File: src/rtl/alu_result_sel_if.sv
// Handshake and data bundle for alu_result_sel: selector inputs, the registered
// valid/ready output stream, and the invalid-select debug counter.
interface alu_result_sel_if #(
  parameter int unsigned WIDTH  = 128,
  parameter int unsigned NUM_IN = 8,
  parameter int unsigned CNT_W  = 8
);
  localparam int unsigned SEL_W = $clog2(NUM_IN);

  logic [NUM_IN*WIDTH-1:0] in_data;
  logic [SEL_W-1:0]        opsel;
  logic                    in_valid;
  logic                    in_ready;
  logic [WIDTH-1:0]        out_data;
  logic                    out_err;
  logic                    out_valid;
  logic                    out_ready;
  logic                    err_clr;
  logic [CNT_W-1:0]        err_cnt;

  modport master (
    output in_data, opsel, in_valid, out_ready, err_clr,
    input  in_ready, out_data, out_err, out_valid, err_cnt
  );

  modport slave (
    input  in_data, opsel, in_valid, out_ready, err_clr,
    output in_ready, out_data, out_err, out_valid, err_cnt
  );
endinterface

File: src/rtl/alu_result_sel.sv
// Registered NUM_IN:1 result selector with a two-entry skid buffer on the output
// stream; invalid selects yield zero data, an error flag and a saturating count.
module alu_result_sel #(
  parameter int unsigned WIDTH  = 128,
  parameter int unsigned NUM_IN = 8,
  parameter int unsigned CNT_W  = 8
) (
  input logic              clk,
  input logic              rst_n,
  alu_result_sel_if.slave  bus
);
  localparam int unsigned SEL_W = $clog2(NUM_IN);

  logic [WIDTH-1:0] sel_data;
  logic             sel_err;

  logic [WIDTH-1:0] main_data_q, main_data_d;
  logic             main_err_q, main_err_d;
  logic             main_valid_q, main_valid_d;
  logic [WIDTH-1:0] skid_data_q, skid_data_d;
  logic             skid_err_q, skid_err_d;
  logic             skid_valid_q, skid_valid_d;
  logic [CNT_W-1:0] cnt_q, cnt_d;
  logic             rdy_q;

  logic accept;
  logic pop;
  logic acc_err;

  // Any opsel with no matching input leaves the zero/error defaults in place.
  always_comb begin
    sel_data = '0;
    sel_err  = 1'b1;
    for (int k = 0; k < NUM_IN; k++) begin
      if (bus.opsel == SEL_W'(k)) begin
        sel_data = bus.in_data[k*WIDTH +: WIDTH];
        sel_err  = 1'b0;
      end
    end
  end

  assign bus.in_ready = rdy_q & ~skid_valid_q;
  assign accept       = bus.in_valid & bus.in_ready;
  assign pop          = main_valid_q & bus.out_ready;
  assign acc_err      = accept & sel_err;

  always_comb begin
    main_data_d  = main_data_q;
    main_err_d   = main_err_q;
    main_valid_d = main_valid_q;
    skid_data_d  = skid_data_q;
    skid_err_d   = skid_err_q;
    skid_valid_d = skid_valid_q;

    if (!main_valid_q || pop) begin
      // Main is free this edge: refill from skid first to keep FIFO order.
      if (skid_valid_q) begin
        main_data_d  = skid_data_q;
        main_err_d   = skid_err_q;
        main_valid_d = 1'b1;
        skid_valid_d = 1'b0;
      end else if (accept) begin
        main_data_d  = sel_data;
        main_err_d   = sel_err;
        main_valid_d = 1'b1;
      end else begin
        main_valid_d = 1'b0;
      end
    end else if (accept) begin
      skid_data_d  = sel_data;
      skid_err_d   = sel_err;
      skid_valid_d = 1'b1;
    end
  end

  always_comb begin
    cnt_d = cnt_q;
    if (bus.err_clr) begin
      cnt_d = acc_err ? CNT_W'(1) : '0;
    end else if (acc_err && (cnt_q != {CNT_W{1'b1}})) begin
      cnt_d = cnt_q + CNT_W'(1);
    end
  end

  always_ff @(posedge clk or negedge rst_n) begin
    if (!rst_n) begin
      main_data_q  <= '0;
      main_err_q   <= 1'b0;
      main_valid_q <= 1'b0;
      skid_data_q  <= '0;
      skid_err_q   <= 1'b0;
      skid_valid_q <= 1'b0;
      cnt_q        <= '0;
      rdy_q        <= 1'b0;
    end else begin
      main_data_q  <= main_data_d;
      main_err_q   <= main_err_d;
      main_valid_q <= main_valid_d;
      skid_data_q  <= skid_data_d;
      skid_err_q   <= skid_err_d;
      skid_valid_q <= skid_valid_d;
      cnt_q        <= cnt_d;
      rdy_q        <= 1'b1;
    end
  end

  assign bus.out_data  = main_data_q;
  assign bus.out_err   = main_err_q;
  assign bus.out_valid = main_valid_q;
  assign bus.err_cnt   = cnt_q;
endmodule

File: src/flat_wrapper.sv
// flat-port wrapper written by rule: the top's interface ports become plain ports
module alu_result_sel_flat 
#(
  parameter int unsigned WIDTH  = 128,
  parameter int unsigned NUM_IN = 8,
  parameter int unsigned CNT_W  = 8
)
  (clk, rst_n, bus_in_data, bus_opsel, bus_in_valid, bus_out_ready, bus_err_clr, bus_in_ready, bus_out_data, bus_out_err, bus_out_valid, bus_err_cnt);
  alu_result_sel_if #(.WIDTH(WIDTH), .NUM_IN(NUM_IN), .CNT_W(CNT_W)) bus_i ();
  input logic clk;
  input logic rst_n;
  input wire logic [$bits(bus_i.in_data)-1:0] bus_in_data;
  input wire logic [$bits(bus_i.opsel)-1:0] bus_opsel;
  input wire logic [$bits(bus_i.in_valid)-1:0] bus_in_valid;
  input wire logic [$bits(bus_i.out_ready)-1:0] bus_out_ready;
  input wire logic [$bits(bus_i.err_clr)-1:0] bus_err_clr;
  output wire logic [$bits(bus_i.in_ready)-1:0] bus_in_ready;
  output wire logic [$bits(bus_i.out_data)-1:0] bus_out_data;
  output wire logic [$bits(bus_i.out_err)-1:0] bus_out_err;
  output wire logic [$bits(bus_i.out_valid)-1:0] bus_out_valid;
  output wire logic [$bits(bus_i.err_cnt)-1:0] bus_err_cnt;
  assign bus_i.in_data = bus_in_data;
  assign bus_i.opsel = bus_opsel;
  assign bus_i.in_valid = bus_in_valid;
  assign bus_i.out_ready = bus_out_ready;
  assign bus_i.err_clr = bus_err_clr;
  assign bus_in_ready = bus_i.in_ready;
  assign bus_out_data = bus_i.out_data;
  assign bus_out_err = bus_i.out_err;
  assign bus_out_valid = bus_i.out_valid;
  assign bus_err_cnt = bus_i.err_cnt;
  alu_result_sel #(.WIDTH(WIDTH), .NUM_IN(NUM_IN), .CNT_W(CNT_W)) u_core (.clk(clk), .rst_n(rst_n), .bus(bus_i));
endmodule
File: config.mk
export PLATFORM = asap7
export DESIGN_NAME = alu_result_sel_flat
export DESIGN_NICKNAME = d
export VERILOG_FILES = /design/src/rtl/alu_result_sel_if.sv /design/src/rtl/alu_result_sel.sv /design/src/flat_wrapper.sv
export SDC_FILE = /design/constraint.sdc
export NUM_CORES = 1
export LEC_CHECK = 0
export BUFFER_PORTS_ARGS = -buffer_cell BUFx2_ASAP7_75t_R
export CAP_MARGIN = 20
export CORE_AREA = 3 3 36.8 37
export CORNER = WC
export DETAILED_ROUTE_END_ITERATION = 8
export DIE_AREA = 0 0 39.8 40
export GPL_TIMING_DRIVEN = 0
export PLACE_DENSITY = 0.49
export SLEW_MARGIN = 20
export SYNTH_ARGS = -nofsm -noshare
export SYNTH_HDL_FRONTEND = slang
export SYNTH_SLANG_ARGS = --single-unit
File: constraint.sdc
# times in ps, capacitances in fF
create_clock -name clk -period 950 [get_ports clk]
set_input_delay 47.5 -clock clk [delete_from_list [all_inputs] [get_ports clk]]
set_output_delay 47.5 -clock clk [all_outputs]
set_load 5 [all_outputs]
==> flow_summary_export.csv, run 1 <==
group,metric,value,unit
worst_setup_path,endpoint_kind,"flop",
clock_tree,cts_sinks,267,
finish,layout-drive-gt1-share,0.545,
timing,fin_setup_tns,0,ps
worst_setup_path,r2r-start,"u_core.bus.out_valid",
floorplanning,fp.dieW,39.8,um
timing,fmax,1.58,GHz
floorplanning,io_pins,1171,
place,placed_cell_area,429,um2
run_status,status,"complete, no violations",
grt,grt_busiest_layer,"M2",
hold_path,hold-path-endpoint,"u_core.skid_data_q[8]",
synth,synth_area,320,um2
worst_setup_path,cp_max_fo,10,
power_and_ir_drop,p_clk_frac,0.185,
floorplanning,die-area,1590,um2
grt,grt_util_all_layers,0.192,
hold_path,hp-start,"bus_in_data[8]",
finish,antenna_cells,0,
floorplanning,coreArea,1140,um2
power_and_ir_drop,p_leak,4560,nW
finish,final_util,0.387,
detailed_routing,wire_per_inst,6.03,um
clock_tree,cts_tree,"built",
worst_setup_path,worstPathArrival,733,ps
detailed_routing,ant_nets,0,
place,gp_congestion,0.674,
clock_tree,cts_buffers,19,
power_and_ir_drop,vdd_drop_max,1240,uV
grt,grt_pass1_wl,32600,um
synth,netlist_instances,2625,
finish,nNetsFinal,5173,
synth,synth_warnings,1,
place,hpwlAfterDp,22600,um
power_and_ir_drop,p_total,1.23,mW
detailed_routing,drt_iter0_markers,1280,
timing,rsz0062_at_grt,"false",
clock_tree,cts_root_buf,"BUFx8",
grt,grtUsagem3,0.327,
floorplanning,rows,125,
clock_tree,ctsHoldBuffers,55,
timing,final_max_slew_viol_count,0,
synth,postSynthAreaPerCell,0.122,um2
detailed_routing,drtPass1Iterations,5,
clock_tree,clk_latency,132,ps
worst_setup_path,rrSetupSlack,316,ps
worst_setup_path,path_class,"flop to flop",
floorplanning,start_util,0.281,
floorplanning,die_y,40,um
grt,grtUsagem4,0.166,
power_and_ir_drop,pwr-share-seq,0.330,
synth,post-synth-top-area-cell,"DFFASRHQNx1",
detailed_routing,via_per_inst,8.74,
timing,fin_crit_sh,0.667,
detailed_routing,drc,0,
power_and_ir_drop,combinationalPowerShare,0.485,
clock_tree,clock_path_buffers,3,
clock_tree,cts_htree_levels,1,
hold_path,holdPathStages,5,
grt,m2_usage,0.364,
synth,ys_ff_latch,267,
run,cap_violations,0,
timing,finalHoldViolCount,0,
worst_setup_path,critPathRequiredTime,1050,ps
place,io_buffers,1166,
timing,finalClockSkew,11.2,ps
clock_tree,cts_setup_buffers,0,
hold_path,hold_class,"input port to flop",
finish,postLayoutCellArea,440,um2
worst_setup_path,r2r-end,"u_core.bus.out_data[11]",
power_and_ir_drop,swShare,0.387,
synth,synth_area_leaders,"DFFASRHQNx1, AND2x2, AO32x1",
timing,finalSetupViolations,0,
detailed_routing,drt_wl_total,27000,um
timing,fin_crit,634,ps
power_and_ir_drop,p_sw,476,uW
grt,grt_pass1_vias,32300,
worst_setup_path,reg2reg_depth,6,
grt,grt_max_degree,58,
power_and_ir_drop,p_per_area,2790,nW/um2
finish,areaGrowthSynthToFinish,37.4,%
timing,slew_headroom,0.426,
clock_tree,path_clk_slew,24,ps
worst_setup_path,cp-start-kind,"flop",
synth,ys_seq_area_frac,0.316,
power_and_ir_drop,intPower,749,uW
timing,tightestPinTransition,184,ps
timing,hold_slack,6.31,ps
synth,synth.top_cell.area_share,0.316,
detailed_routing,vias,39000,
grt,overflow,0,
synth,synth_cell_types,39,
power groups by stage:
stage | Combinational, mW | Clock [mW] | Sequential (mW)
global placement | 0.582 | 0 | 0.413
global route | 0.614 | 0.235 | 0.410
floorplan | 0.378 | 0 | 0.403
detailed placement | 0.585 | 0 | 0.409
CTS | 0.591 | 0.226 | 0.405
finish | 0.596 | 0.228 | 0.406
metal layers:
layer,vias to the layer above,wire length (um)
M7,-,1
M6,10,89
M5,56,2310
M4,923,5360
M3,4491,10700
M2,21500,8540
M1,12100,-
worst max path at each step:
| stage | from | end | cells after the start |
|---|---|---|---|
| 6_report | u_core.bus.out_valid | u_core.bus.out_data[11] | 6 |
| 5_1_grt | u_core.bus.out_valid | u_core.bus.out_data[11] | 6 |
| 4_1_cts | u_core.bus.out_valid | u_core.bus.out_data[11] | 6 |
| 3_5_place_dp | u_core.bus.out_valid | u_core.bus.out_data[11] | 6 |
| 3_3_place_gp | rst_n | u_core.bus.out_data[18] | 1 |
| 2_1_floorplan | u_core.bus.out_valid | u_core.bus.out_data[101] | 7 |
flip-flops by register name, indices dropped and copies added (netlist names):
signal / flops
u_core.bus.out_data: 128
u_core.skid_data_q: 128
u_core.bus.err_cnt: 8
u_core.bus.out_valid: 1
u_core.rdy_q: 1
u_core.skid_valid_q: 1
layout make-up:
class,instances,area [um2]
Multi-Input combinational cell,1746,180
Sequential cell,267,101
Clock inverter,10,1.18
Timing Repair Buffer,1228,91.5
Tie cell,269,11.8
Inverter,250,11.0
Fill cell,6547,699
Clock buffer,24,6.46
Tap cell,313,9.13
Buffer,360,28.5
critical path, stage by stage, from the launching register on:
cell	delay, ps
DFFASRHQNx1	122
NOR2x1	102
OR3x1	91
BUFx2	93
BUFx2	89
OA211x2	62
BUFx2	28
cells in the mapped netlist (all sizes together):
library cell	number
AND4	6
OR2	8
OR3	137
AOI21	22
NOR2	15
INV	250
TIELO	1
AOI22	6
DFFASRHQN	267
AOI211	17
OA21	118
AO21	239
BUF	360
NAND2	179
AO22	99
AO222	18
AO32	187
OAI21	1
AND3	61
OA211	116
OR4	55
NOR3	1
AND2	373
AOI221	24
TIEHI	1
AO221	57
OR5	5
OAI22	2
cells in the final DEF (no fill, tap or decap), types with 10 or more instances in the layout:
cell type,n
OA21x2,118
BUFx2,1497
OR4x1,55
BUFx6f,10
OR3x1,137
AO32x1,187
BUFx3,70
AOI211x1,17
AND3x1,60
TIEHIx1,268
AO222x2,18
INVx1,247
AND2x2,370
AO22x1,98
NOR2x1,13
BUFx16f,17
AOI21x1,22
OA211x2,116
AO221x1,57
AOI221x1,24
AO21x1,239
NAND2x1,179
DFFASRHQNx1,267
kinds of logic after synthesis:
family                 after synthesis  synth area share
AO/OA/AOI/OAI                      906             0.326
other                                2          0.000273
AND/OR/NAND/NOR                    840             0.234
flip-flops                         267             0.316
buffers and inverters              610             0.123
metrics by stage:
stage	instances	setup slack, ps
after global placement	4371	-65.3
after detailed placement	4378	337
final	4467	316
after floorplan	2892	510
after global routing	4467	317
after CTS	4467	327
(Power assumes the default switching activity.)
==> inputs of run 2 (changes only) <==
- ABC_AREA: unset -> 1
- CORE_AREA: 3 3 36.8 37 -> 3 3 36.6 36.8
- DIE_AREA: 0 0 39.8 40 -> 0 0 39.6 39.8
- PLACE_DENSITY: 0.49 -> 0.51
- clock period: 950 -> 553 ps (I/O delays scaled with it)
==> run 2 against run 1 <==
Compared with the run above:
- die area fell by 1.0%
- final area rose by 20%
- cell count rose by 20%
- critical path type unchanged
- hold slack got worse by 4.0 ps
- sequential cell count did not move
- largest cell class is now non-clock buffers
- non-clock buffer count rose by 1136
- area after synthesis fell by 1.4%
- utilization rose by 8.6 points
==> flow_summary_export.csv, run 2 <==
group,metric,value,unit
place,gp_congestion,0.673,
finish,antenna_cells,0,
detailed_routing,drt_wl_total,23100,um
finish,final_util,0.472,
grt,grt_max_degree,53,
finish,fill_cells,6547,
grt,grt_util_all_layers,0.163,
clock_tree,clock_path_buffers,3,
worst_setup_path,rrSetupSlack,17,ps
clock_tree,path_clk_slew,25,ps
synth,synth_area,316,um2
timing,rsz0062_at_grt,"true",
floorplanning,die-area,1580,um2
timing,fin_crit_sh,0.970,
synth,netlist_instances,2244,
grt,overflow,0,
worst_setup_path,cp_max_fo,10,
timing,final_max_slew_viol_count,0,
finish,seqCellArea,101,um2
finish,nNetsFinal,6085,
worst_setup_path,path_class,"flop to flop",
worst_setup_path,worstPathArrival,629,ps
timing,hold_slack,2.33,ps
floorplanning,start_util,0.281,
floorplanning,coreArea,1120,um2
floorplanning,io_pins,1171,
timing,fin_setup_tns,0,ps
detailed_routing,drc,0,
detailed_routing,vias,39800,
timing,finalClockSkew,10.5,ps
synth,post-synth-top-area-cell,"DFFASRHQNx1",
synth,synth_common_cells,"AOI22x1, OAI21x1, DFFASRHQNx1",
finish,multi_input_area,188,um2
hold_path,hold_class,"input port to flop",
run_status,status,"complete, no violations",
worst_setup_path,endpoint_kind,"flop",
timing,finalHoldViolCount,0,
run,cap_violations,0,
place,io_buffers,1166,
power_and_ir_drop,p_leak,5950,nW
grt,grt_pass1_wl,28400,um
synth,async_flop_share,1.00,
timing,finalWorstSetupSlack,16.8,ps
clock_tree,cts_tree,"built",
detailed_routing,m2_length,7560,um
floorplanning,die_y,39.8,um
grt,grt_pass1_vias,32000,
place,post-place-ws,25.5,ps
synth,synth_area_leaders,"DFFASRHQNx1, AOI22x1, OAI21x1",
finish,mostFrequentLayoutCell,"BUFx2",
clock_tree,cts_root_buf,"BUFx8",
detailed_routing,wire_per_inst,4.30,um
finish,layout-drive-gt1-share,0.571,
detailed_routing,ant_nets,0,
synth,synth_most_common_cell,"AOI22x1",
floorplanning,rows,124,
clock_tree,cts_buffers,18,
worst_setup_path,critPathRequiredTime,646,ps
detailed_routing,dr_wl_m3,9480,um
synth,synth_cell_types,28,
detailed_routing,drt_iter0_markers,612,
floorplanning,fp.dieW,39.6,um
synth,ys_seq_area_frac,0.320,
place,hpwlAfterDp,18500,um
power_and_ir_drop,vdd_drop_max,2160,uV
detailed_routing,drtPass1Iterations,4,
synth,synth.top_cell.area_share,0.320,
synth,synth_ff_type,"DFFASRHQNx1",
timing,slew_headroom,0.372,
timing,fin_crit,536,ps
clock_tree,cts_sinks,267,
finish,areaGrowthSynthToFinish,67.8,%
synth,ys_ff_latch,267,
timing,finalSetupViolations,0,
finish,mostFrequentLayoutCells,"BUFx2, AOI22x1, OAI21x1, TIEHIx1, DFFASRHQNx1",
worst_setup_path,cp-start-kind,"flop",
power_and_ir_drop,p_per_area,4040,nW/um2
timing,tightestPinTransition,201,ps
clock_tree,cts_htree_levels,1,
timing,fmax,1.86,GHz
detailed_routing,wl_m4,4210,um
detailed_routing,via_per_inst,7.41,
clock_tree,clk_latency,129,ps
clock_tree,cts_setup_buffers,0,
synth,synth_warnings,1,
synth,postSynthAreaPerCell,0.141,um2
## run 2: metrics by stage
step	instance area (um2)	total power, mW	instances
global placement	422	1.55	3988
CTS	490	2.05	4832
detailed placement	424	1.55	3993
global route	530	2.20	5376
finish	530	2.14	5376
floorplan	328	1.21	2511
## run 2: path summary, 6_finish.rpt
kind,from,end,cells after the start
min,bus_in_data[766],u_core.bus.out_data[126],6
min reg2reg,u_core.skid_data_q[83],u_core.skid_data_q[83],1
max reg2reg,u_core.skid_valid_q,u_core.skid_data_q[99],11
max in group asynchronous,rst_n,u_core.bus.out_data[88],10
max,u_core.skid_valid_q,u_core.skid_data_q[99],11
min in group asynchronous,rst_n,u_core.bus.out_data[18],6
## run 2: cells by family after synthesis
| group | share of synthesized area |
|---|---|
| DFF | 0.320 |
| and+or+nand+nor | 0.129 |
| AOI/OAI and AO/OA | 0.465 |
| buffers and inverters | 0.0858 |
| other | 0.000277 |
## run 2: cell type report
cell class	instances	share of cell area
buffer	202	0.0366
tap	311	0.0171
multi-input combinational	1599	0.354
clock inverter	7	0.00162
clock buffer	25	0.0125
timing repair buffer	2522	0.351
sequential	267	0.191
tie	269	0.0222
inverter	174	0.0146
## run 2: power by group
part	switching (mW)	leakage, nW	internal (mW)
registers	0.0718	652	0.602
clock network	0.183	154	0.202
logic	0.599	5140	0.477
## run 2: worst max-delay path, cell delays in order (launching register included)
cell	delay (ps)
DFFASRHQNx1	88
BUFx6f	39
INVx4	24
NOR2x2	21
AND4x1	43
BUFx2	34
BUFx3	55
BUFx4	78
OAI21x1	27
BUFx2	36
OAI21x1	11
BUFx2	32
## run 2: repair_timing
action                     in CTS  in global routing
hold buffers                  807                542
hold endpoints to repair      385                115
resized for setup               0                  2
setup endpoints to repair       0                 18
## run 2: per-layer routing
metal,vias up,share of wire,GRT usage
M6,6,0.0046,0.00671
M5,32,0.075,0.0691
M2,21700,0.33,0.326
M4,756,0.18,0.123
M3,3938,0.41,0.288
M1,13400,-,-
M7,-,0,0
==> inputs of run 3 (changes only) <==
- RECOVER_POWER: unset -> 100
==> run 3 against run 2 <==
Compared with the run above:
- the run now ends with slew limit unresolved
- wire length about the same
- sequential share of layout area up 0.053 points
- worst setup slack worse by 0.74 ps
- power down 0.12%
- clock-buffer cell count unchanged
- sequential power about the same
- die area unchanged
- combinational power about the same
- critical path type unchanged
==> flow_summary_export.csv, run 3 (synthesis results as in run 2) <==
group,metric,value,unit
worst_setup_path,r2r-end,"u_core.skid_data_q[99]",
grt,grt_pass1_vias,32000,
clock_tree,cts_buffers,18,
place,io_buffers,1166,
timing,slew_headroom,-0.242,
timing,finalHoldViolCount,0,
floorplanning,rows,124,
detailed_routing,drt_wl_total,23100,um
grt,grt_util_all_layers,0.163,
worst_setup_path,cp_max_fo,10,
worst_setup_path,critPathRequiredTime,646,ps
worst_setup_path,path_class,"flop to flop",
finish,mostFrequentLayoutCells,"BUFx2, AOI22x1, OAI21x1, TIEHIx1, DFFASRHQNx1",
worst_setup_path,r2r-start,"u_core.skid_valid_q",
timing,tightestPinTransition,397,ps
floorplanning,coreArea,1120,um2
floorplanning,start_util,0.281,
detailed_routing,via_per_inst,7.40,
detailed_routing,ant_nets,0,
clock_tree,cts_root_buf,"BUFx8",
clock_tree,cts_tree,"built",
finish,antenna_cells,0,
grt,overflow,0,
detailed_routing,vias,39800,
timing,rsz0062_at_grt,"true",
worst_setup_path,rrSetupSlack,16,ps
finish,stdcell_count,5376,
finish,nNetsFinal,6085,
timing,finalClockSkew,10.6,ps
detailed_routing,wire_per_inst,4.30,um
finish,mostFrequentLayoutCell,"BUFx2",
finish,areaGrowthSynthToFinish,67.4,%
power_and_ir_drop,p_per_area,4040,nW/um2
grt,grt_max_degree,53,
worst_setup_path,cp-start-kind,"flop",
place,dpl.cell_count,3993,
power_and_ir_drop,vdd_drop_max,2160,uV
finish,layout-drive-gt1-share,0.571,
grt,grt_busiest_layer,"M2",
place,gp_congestion,0.673,
hold_path,hp-start,"bus_in_data[766]",
grt,grt_pass1_wl,28400,um
floorplanning,die_y,39.8,um
clock_tree,clk_latency,129,ps
timing,final_max_slew_viol_count,81,
worst_setup_path,reg2reg_depth,11,
hold_path,hold_class,"input port to flop",
detailed_routing,drt_iter0_markers,598,
hold_path,holdPathStages,6,
finish,final_util,0.471,
timing,finalSetupViolations,0,
run_status,status,"complete, but fails checks",
timing,fin_crit,537,ps
clock_tree,path_clk_slew,25,ps
clock_tree,clock_path_buffers,3,
floorplanning,io_pins,1171,
floorplanning,die-area,1580,um2
timing,fmax,1.86,GHz
detailed_routing,drc,0,
grt,grtUsagem3,0.288,
power_and_ir_drop,p_leak,5910,nW
grt,m2_usage,0.326,
clock_tree,cts_sinks,267,
run_status,violations,"slew limit",
grt,grtUsagem4,0.123,
place,hpwlAfterDp,18500,um
clock_tree,cts_htree_levels,1,
detailed_routing,drtPass1Iterations,6,
run,cap_violations,0,
floorplanning,fp.dieW,39.6,um
worst_setup_path,worstPathArrival,630,ps
hold_path,hold-path-endpoint,"u_core.bus.out_data[126]",
timing,fin_crit_sh,0.971,
worst_setup_path,endpoint_kind,"flop",
[run 3: cell types whose count changed in the layout (fill, tap and decap cells not counted)]
cell,change
BUFx4,+1
BUFx8,-1
BUFx2,+5
BUFx10,-1
BUFx12,-1
BUFx24,-3
[run 3: stage by stage]
step	hold slack, ps	worst slack (ps)	setup TNS [ps]	instance area (um2)	total power, mW
floorplan	-0.598	113	0	328	1.21
global placement	70.4	-432	-105402	422	1.55
detailed placement	41.0	25.5	0	424	1.55
CTS	-36.8	2.25	0	490	2.05
global route	-0.901	-6.94	-43.3	529	2.20
finish	2.62	16.1	0	529	2.14
[run 3: how the worst max path moves through the flow]
stage / from / to / slack [ps]
after floorplan: u_core.skid_valid_q / u_core.bus.out_data[118] / 113
after global placement: rst_n / u_core.bus.out_data[78] / -432
after detailed placement: bus_opsel[1] / u_core.bus.out_data[95] / 25
after CTS: u_core.skid_valid_q / u_core.skid_data_q[77] / 2
after global routing: u_core.skid_valid_q / u_core.skid_data_q[94] / -7
final: u_core.skid_valid_q / u_core.skid_data_q[99] / 16
[run 3: final cells by class]
class / count / area, um2
fillers: 6552 / 594
multi-input cells: 1599 / 188
repair buffers: 2522 / 185
flip-flops and latches: 267 / 101
plain buffers: 202 / 19.4
tie cells: 269 / 11.8
well taps: 311 / 9.07
inverters: 174 / 7.74
clock buffers: 25 / 6.62
clock inverters: 7 / 0.860
[run 3: report_power, final]
group / switching (mW) / internal (mW)
clock: 0.183 / 0.202
combinational: 0.599 / 0.474
sequential: 0.0718 / 0.602
[run 3: worst max-delay path: stages (launching register included)]
cell         delay [ps]
DFFASRHQNx1          88
BUFx6f               39
INVx4                24
NOR2x2               21
AND4x1               43
BUFx2                34
BUFx3                55
BUFx4                78
OAI21x1              27
BUFx2                36
OAI21x1              11
BUFx2                32
[run 3: layer usage]
layer	up-vias	wire, um
M1	13400	-
M2	21600	7560
M3	3972	9470
M4	733	4210
M5	32	1750
M6	6	107
M7	-	0
[run 3: repair_timing]
| item | in CTS | in global routing |
|---|---|---|
| endpoints found under the setup margin | 0 | 18 |
| setup buffers | 0 | 0 |
| resized for setup | 0 | 2 |
| hold endpoints to repair | 385 | 115 |
| hold buffers | 807 | 542 |
